### config.mk
export PLATFORM = ihp-sg13g2
export DESIGN_NAME = gray_updown_cnt
export DESIGN_NICKNAME = d
export VERILOG_FILES = /design/src/rtl/gray_pkg.sv /design/src/rtl/gray_enc.sv /design/src/rtl/gray_updown_cnt.sv
export SDC_FILE = /design/constraint.sdc
export NUM_CORES = 1
export LEC_CHECK = 0
export BUFFER_PORTS_ARGS = -buffer_cell sg13g2_buf_2
export CAP_MARGIN = 25
export CORE_AREA = 18 18 81 84
export DETAILED_ROUTE_END_ITERATION = 12
export DIE_AREA = 0 0 99 102
export SYNTH_ARGS = -nofsm -noshare
export SYNTH_HDL_FRONTEND = slang
export SYNTH_HIERARCHICAL = 1
export SYNTH_SLANG_ARGS = --single-unit
### constraint.sdc
create_clock -name CLK -period 0.9 [get_ports CLK]
set_input_delay 0.09 -clock CLK [delete_from_list [all_inputs] [get_ports CLK]]
set_output_delay 0.09 -clock CLK [all_outputs]
set_load 0.01 [all_outputs]
### src/rtl/gray_pkg.sv
// Gray-code helpers shared by the up/down Gray counter.
// Functions are fixed at 16 bits; callers zero-extend and truncate.
package gray_pkg;

  localparam int GRAY_MAX_WIDTH = 16;

  function automatic logic [15:0] bin2gray(
    input logic [15:0] b
  );
    return b ^ (b >> 1);
  endfunction

  function automatic logic [15:0] gray2bin(
    input logic [15:0] g
  );
    logic [15:0] b;
    b[15] = g[15];
    for (int i = 14; i >= 0; i--) begin
      b[i] = b[i+1] ^ g[i];
    end
    return b;
  endfunction

endpackage

### src/rtl/gray_enc.sv
// Combinational binary to Gray encoder.
// Feeds the Gray output register from the next binary count.
module gray_enc #(
  parameter int WIDTH = 3
) (
  input  logic [WIDTH-1:0] b,
  output logic [WIDTH-1:0] g
);

  assign g = b ^ (b >> 1);

endmodule

### src/rtl/gray_updown_cnt.sv
// Up/down counter with registered Gray and binary outputs.
// Define GRAY_UPDOWN_CNT_SAT_EN to saturate instead of wrap.
import gray_pkg::*;

module gray_updown_cnt #(
  parameter int WIDTH = 3
) (
  input  logic             CLK,
  input  logic             RST_N,
  input  logic             en,
  input  logic             down,
  input  logic             load,
  input  logic [WIDTH-1:0] load_val,
  output logic [WIDTH-1:0] Y,
  output logic [WIDTH-1:0] bin,
  output logic             tc
);

  localparam logic [WIDTH-1:0] MAX = '1;
  localparam logic [WIDTH-1:0] ONE =
    {{(WIDTH-1){1'b0}}, 1'b1};

  generate
    if (WIDTH < 2 || WIDTH > GRAY_MAX_WIDTH) begin : g_bad_width
      $error("gray_updown_cnt: WIDTH out of range");
    end
  endgenerate

  logic [WIDTH-1:0] bin_n;
  logic [WIDTH-1:0] y_n;
  logic             tc_n;
  logic             at_end;

  always_comb begin
    bin_n  = bin;
    tc_n   = 1'b0;
    at_end = down ? (bin == '0) : (bin == MAX);
    if (load) begin
      bin_n = load_val;
    end else if (en) begin
      tc_n = at_end;
`ifdef GRAY_UPDOWN_CNT_SAT_EN
      if (!at_end) begin
        bin_n = down ? bin - ONE : bin + ONE;
      end
`else
      bin_n = down ? bin - ONE : bin + ONE;
`endif
    end
  end

  gray_enc #(
    .WIDTH(WIDTH)
  ) u_enc (
    .b(bin_n),
    .g(y_n)
  );

  // Y is encoded from bin_n so both outputs move on the same edge
  always_ff @(posedge CLK or negedge RST_N) begin
    if (!RST_N) begin
      bin <= '0;
      Y   <= '0;
      tc  <= 1'b0;
    end else begin
      bin <= bin_n;
      Y   <= y_n;
      tc  <= tc_n;
    end
  end

endmodule

==> run_results.csv, run 1 <==
group,metric,value,unit
outcome,outcome,"complete, no violations",
global_routing,grt_pass1_wl,1790,um
worst_setup_path,cp-end-kind,"flip-flop",
sta,relSlewSlack,95.3,%
die,start_util,14.7,%
power_and_ir_drop,pwr-share-seq,62.9,%
cts,htreeDepth,1,
global_routing,antenna_found_initial,0,
die,io_pins,15,
global_routing,grt_max_degree,8,
cts,numCtsBuffers,3,
sta,hold_viol_final,0,
synth,ys_seq_elements,7,
finish,final_nets,61,
finish,fin_cells,52,
route,via_count,257,
finish,diodes,0,
sta,tightest_slew,0.118,ns
place,place_inst,46,
power_and_ir_drop,switching_power,0.000160,W
place,place_congestion,0.497,
die,dieHeight,102,um
sta,fin_skew,0.00481,ns
cts,cts_buffer_depth,2,
power_and_ir_drop,p_int,0.000645,W
route,wl_per_cell,23.0,um
global_routing,grt_overflow,0,
synth,synth_nets,38,
cts,cts_tree,"built",
power_and_ir_drop,clock_power_share,17.4,%
synth,netlist_instances,30,
route,wirelength,1200,um
die,die_width,99,um
cts,cts.sinks,7,
finish,nFillCells,293,
worst_setup_path,worst_ep_required_time,0.94,ns
die,coreArea,4010,sq um
finish,areaGrowthSynthToFinish,32.7,%
cts,insertion_delay,0.15,ns
power_and_ir_drop,swShare,19.9,%
synth,synth.avg_cell_area,19.6,sq um
power_and_ir_drop,worst_ir_drop_vdd,4.52,mV
route,drc,0,
finish,fin_util,19.5,%
power_and_ir_drop,power_density,1030,nW/um^2
place,post-dp-hpwl,999,um
cts,cts_root_buf,"buf_2",
worst_setup_path,crit_fanout,5,
route,dr.pass1.iters,3,
route,first_iter_violations,42,
worst_setup_path,arrival,0.92,ns
sta,rsz0062_at_grt,"true",
sta,slew_violations,0,
die,n_tap_cell,0,
worst_setup_path,startpoint_type,"flip-flop",
global_routing,grt_pass1_vias,283,
job,cap_violations,0,
sta,drv_fanout,0,
finish,drive_gt1_share,38.5,%
power_and_ir_drop,p_leak,204,nW
die,die-area,10100,sq um
place,port_buffers,14,
sta,fin_crit,0.886,ns
finish,final_common_cell,"buf_2",
hold_path,worstHoldPathType,"in -> reg",
die,row_count,17,
finish,final_cell_mix,"buf_2, dfrbpq_1, xnor2_1, buf_1",
worst_setup_path,path_class,"reg -> reg",
power_and_ir_drop,combinationalPowerShare,19.7,%
cts,clk_pin_slew_worst_paths,0.05,ns
power_and_ir_drop,total_power,0.000805,W
sta,setup_viol,0,
sta,post-route-period-util,98.4,%
route,antenna_left,0,
synth,ys_types,14,
global_routing,gr-usage-all-layers,1.92,%
sta,setup_tns,0,ns
route,viasPerCell,4.94,
synth,netlist_area,588,sq um
synth,yosysWarnings,4,
synth,seq_area_frac_synth,58.3,%
sta,max_freq,1130,MHz
logic make-up after synthesis:
group,Yosys count,synth area share (%)
muxes,1,3.09
AOI/OAI and AO/OA,4,6.78
DFF,7,58.3
buffers and inverters,2,2.16
and+or+nand+nor,10,14.8
xor gates and xnor gates,6,14.8
worst paths after layout:
| kind | depth (start not counted) | from | slack, ns | endpoint |
|---|---|---|---|---|
| max | 6 | bin[0]$_DFF_PN0_ | 0.01 | Y[0]$_DFF_PN0_ |
| min | 2 | load | 0.12 | tc$_DFF_PN0_ |
| max reg2reg | 6 | bin[0]$_DFF_PN0_ | 0.01 | Y[0]$_DFF_PN0_ |
| min reg2reg | 3 | bin[1]$_DFF_PN0_ | 0.42 | tc$_DFF_PN0_ |
| max in group asynchronous | 1 | RST_N | 0.71 | Y[1]$_DFF_PN0_ |
| min in group asynchronous | 1 | RST_N | 0.17 | bin[0]$_DFF_PN0_ |
through the flow:
stage	cell area [sq um]	hold slack, ns	setup slack, ns
finish	780	0.115	0.0141
global route	780	0.119	-0.0522
CTS	764	0.119	-0.0172
detailed placement	729	0.281	-0.0304
global placement	729	0.267	0.00437
floorplan	588	0.148	0.0239
power groups by stage:
stage	clock (W)	combinational, W	sequential (W)
final	0.000140	0.000158	0.000506
after global routing	0.000167	0.000177	0.000511
after CTS	0.000144	0.000156	0.000506
after detailed placement	0	0.000156	0.000510
after global placement	0	0.000153	0.000509
after floorplan	0	0.0000632	0.000523
final cells by class:
| class | count | area [sq um] | area share, % |
|---|---|---|---|
| clock buffers | 3 | 27.2 | 3.49 |
| clock inverters | 1 | 5.44 | 0.698 |
| inverters | 1 | 5.44 | 0.698 |
| multi-input cells | 21 | 232 | 29.8 |
| flip-flops and latches | 7 | 345 | 44.2 |
| repair buffers | 19 | 165 | 21.2 |
registers in the layout (all words and copies together) (netlist names):
name / count
Y: 3
bin: 3
tc: 1
metal layers:
metal   wire (um)  global-route usage [%]  part of all wire, %
Metal2        630                    4.65                   53
Metal3        564                    3.16                   47
Metal4          0                       0                    0
Metal5          0                       0                    0
synth_stat cells, drive strengths merged:
| library cell | n | area (sq um) |
|---|---|---|
| o21ai | 2 | 18.1 |
| dfrbpq | 7 | 343 |
| buf | 1 | 7.26 |
| xnor2 | 4 | 58.1 |
| mux2 | 1 | 18.1 |
| a22oi | 2 | 21.7 |
| nor3 | 1 | 9.07 |
| inv | 1 | 5.44 |
| xor2 | 2 | 29.0 |
| nand2 | 2 | 14.5 |
| nor2b | 3 | 30.8 |
| nor2 | 2 | 14.5 |
| and2 | 2 | 18.1 |
critical path, stage by stage (launching register included):
cell and delay [ns]:
dfrbpq_2 0.21, xnor2_1 0.10, nor2_1 0.07, xnor2_1 0.09
o21ai_1 0.11, buf_2 0.11, xor2_1 0.08
what timing repair did:
item                       in CTS  in global routing
resized for setup               1                  0
setup buffers                   0                  2
setup endpoints to repair       2                  2
cloned                          0                  0
pin swaps                       2                  3
hold buffers                    0                  0
Power figures use the tool's default switching activity.
==> run 2: changes to the inputs <==
--- a/config.mk
+++ b/config.mk
@@ -7,9 +7,12 @@
 export LEC_CHECK = 0
 export BUFFER_PORTS_ARGS = -buffer_cell sg13g2_buf_2
 export CAP_MARGIN = 25
+export CELL_PAD_IN_SITES_DETAIL_PLACEMENT = 0
+export CELL_PAD_IN_SITES_GLOBAL_PLACEMENT = 1
 export CORE_AREA = 18 18 81 84
 export DETAILED_ROUTE_END_ITERATION = 12
 export DIE_AREA = 0 0 99 102
+export PLACE_DENSITY = 0.34
 export SYNTH_ARGS = -nofsm -noshare
 export SYNTH_HDL_FRONTEND = slang
 export SYNTH_HIERARCHICAL = 1
==> run_results.csv, run 2 (same netlist as run 1, synthesis figures left out) <==
group,metric,value,unit
outcome,outcome,"complete, no violations",
worst_setup_path,crit_buf_inv,0,
power_and_ir_drop,p_leak,204,nW
sta,hold_ws,0.118,ns
global_routing,grt_max_degree,8,
hold_path,worstHoldPathType,"in -> reg",
sta,post-route-period-util,97.8,%
finish,diodes,0,
worst_setup_path,arrival,0.90,ns
worst_setup_path,cp-end-kind,"flip-flop",
global_routing,grt_pass1_vias,291,
route,viasPerCell,5.10,
die,start_util,14.7,%
finish,drive_gt1_share,38.5,%
sta,fin_ws,0.0198,ns
finish,final_common_cell,"buf_2",
route,dr.pass1.iters,2,
worst_setup_path,slowest_delay,0.21,ns
sta,rsz0062_at_grt,"true",
worst_setup_path,crit_fanout,4,
power_and_ir_drop,total_power,0.000800,W
route,drc,0,
worst_setup_path,startpoint_type,"flip-flop",
finish,top_regs,"Y (3), bin (3), tc (1)",
cts,cts_root_buf,"buf_2",
cts,cts_hold_buf,0,
place,port_buffers,14,
cts,insertion_delay,0.15,ns
sta,relSlewSlack,92.9,%
worst_setup_path,worst_ep_required_time,0.92,ns
sta,setup_viol,0,
global_routing,grt_overflow,0,
hold_path,whs_path_depth,2,
global_routing,antenna_found_initial,0,
worst_setup_path,critPathSlowestCell,"dfrbpq_2",
die,dieHeight,102,um
cts,clk_pin_slew_worst_paths,0.05,ns
sta,tightest_slew,0.178,ns
worst_setup_path,critical_path.most_common_cell,"xnor2_1",
sta,setup_tns,0,ns
route,drt-metal2-wl,610,um
route,dr_wl_metal3,563,um
worst_setup_path,cp_num_cells,5,
worst_setup_path,reg2reg_depth,5,
die,n_tap_cell,0,
die,io_pins,15,
cts,cts.sinks,7,
worst_setup_path,crit_path_cell_trace,"xnor2_1, nor2_2, xnor2_1, o21ai_1, xor2_1",
sta,fin_skew,0.00284,ns
cts,cts_tree,"built",
worst_setup_path,path_class,"reg -> reg",
cts,cts_buffer_depth,2,
finish,final_cell_mix,"buf_2, dfrbpq_1, buf_1, xnor2_1",
sta,hold_viol_final,0,
route,first_iter_violations,22,
cts,numCtsBuffers,3,
power_and_ir_drop,power_density,1020,nW/um^2
sta,slew_violations,0,
sta,max_freq,1140,MHz
die,die-area,10100,sq um
finish,areaGrowthSynthToFinish,33.0,%
route,wirelength,1170,um
global_routing,grt_pass1_wl,1780,um
power_and_ir_drop,worst_ir_drop_vdd,2.85,mV
die,coreArea,4010,sq um
finish,fin_util,19.5,%
place,pre_cts_ws,-0.0126,ns
finish,final_nets,61,
die,die_width,99,um
sta,fin_crit,0.880,ns
die,row_count,17,
job,cap_violations,0,
route,antenna_left,0,
route,dr_wl_metal4,0,um
sta,drv_fanout,0,
route,wl_per_cell,22.6,um
worst_setup_path,path_delay_family,"XOR/XNOR gates",
route,via_count,265,
place,place_congestion,0.492,
global_routing,gr-usage-all-layers,1.83,%
place,post-dp-hpwl,988,um
cts,htreeDepth,1,
[run 2: changes by cell type in the layout (fill, tap and decap cells not counted)]
cell and delta:
buf_2 -1, nor2_2 +1, buf_1 +1, nor2_1 -1
[run 2: final cells by class]
cell class	instances	area, sq um
sequential	7	345
inverter	1	5.44
timing repair buffer	19	163
multi-input combinational	21	236
clock inverter	1	5.44
fill	295	3230
clock buffer	3	27.2
[run 2: timing repair]
action / CTS / global route
endpoints found under the setup margin: 2 / 2
hold endpoints to repair: 0 / 0
resized for setup: 1 / 1
setup buffers: 1 / 0
pin swaps: 2 / 3
[run 2: path summary, 6_finish.rpt]
path | start | endpoint | slack [ns]
max in group asynchronous | RST_N | Y[2]$_DFF_PN0_ | 0.70
hold / removal | load | tc$_DFF_PN0_ | 0.12
setup reg to reg | bin[0]$_DFF_PN0_ | Y[1]$_DFF_PN0_ | 0.02
setup / recovery | bin[0]$_DFF_PN0_ | Y[1]$_DFF_PN0_ | 0.02
min in group asynchronous | RST_N | bin[0]$_DFF_PN0_ | 0.18
hold reg to reg | bin[0]$_DFF_PN0_ | tc$_DFF_PN0_ | 0.40
[run 2: metal layers]
metal	global-route usage, %	part of all wire (%)	up-vias
Metal1	-	-	146
Metal2	4.23	52	119
Metal3	3.16	48	0
Metal4	0	0	0
Metal5	0	0	-
[run 2: per-stage QoR]
step / cell area [sq um] / instances
2_1_floorplan: 588 / 30
3_3_place_gp: 737 / 47
3_5_place_dp: 737 / 47
4_1_cts: 778 / 52
5_1_grt: 782 / 52
6_report: 782 / 52
[run 2: report_power, final]
group / switching, W / internal (W)
clock: 0.0000686 / 0.0000690
sequential: 0.0000161 / 0.000490
combinational: 0.0000725 / 0.0000840
total: 0.000157 / 0.000643
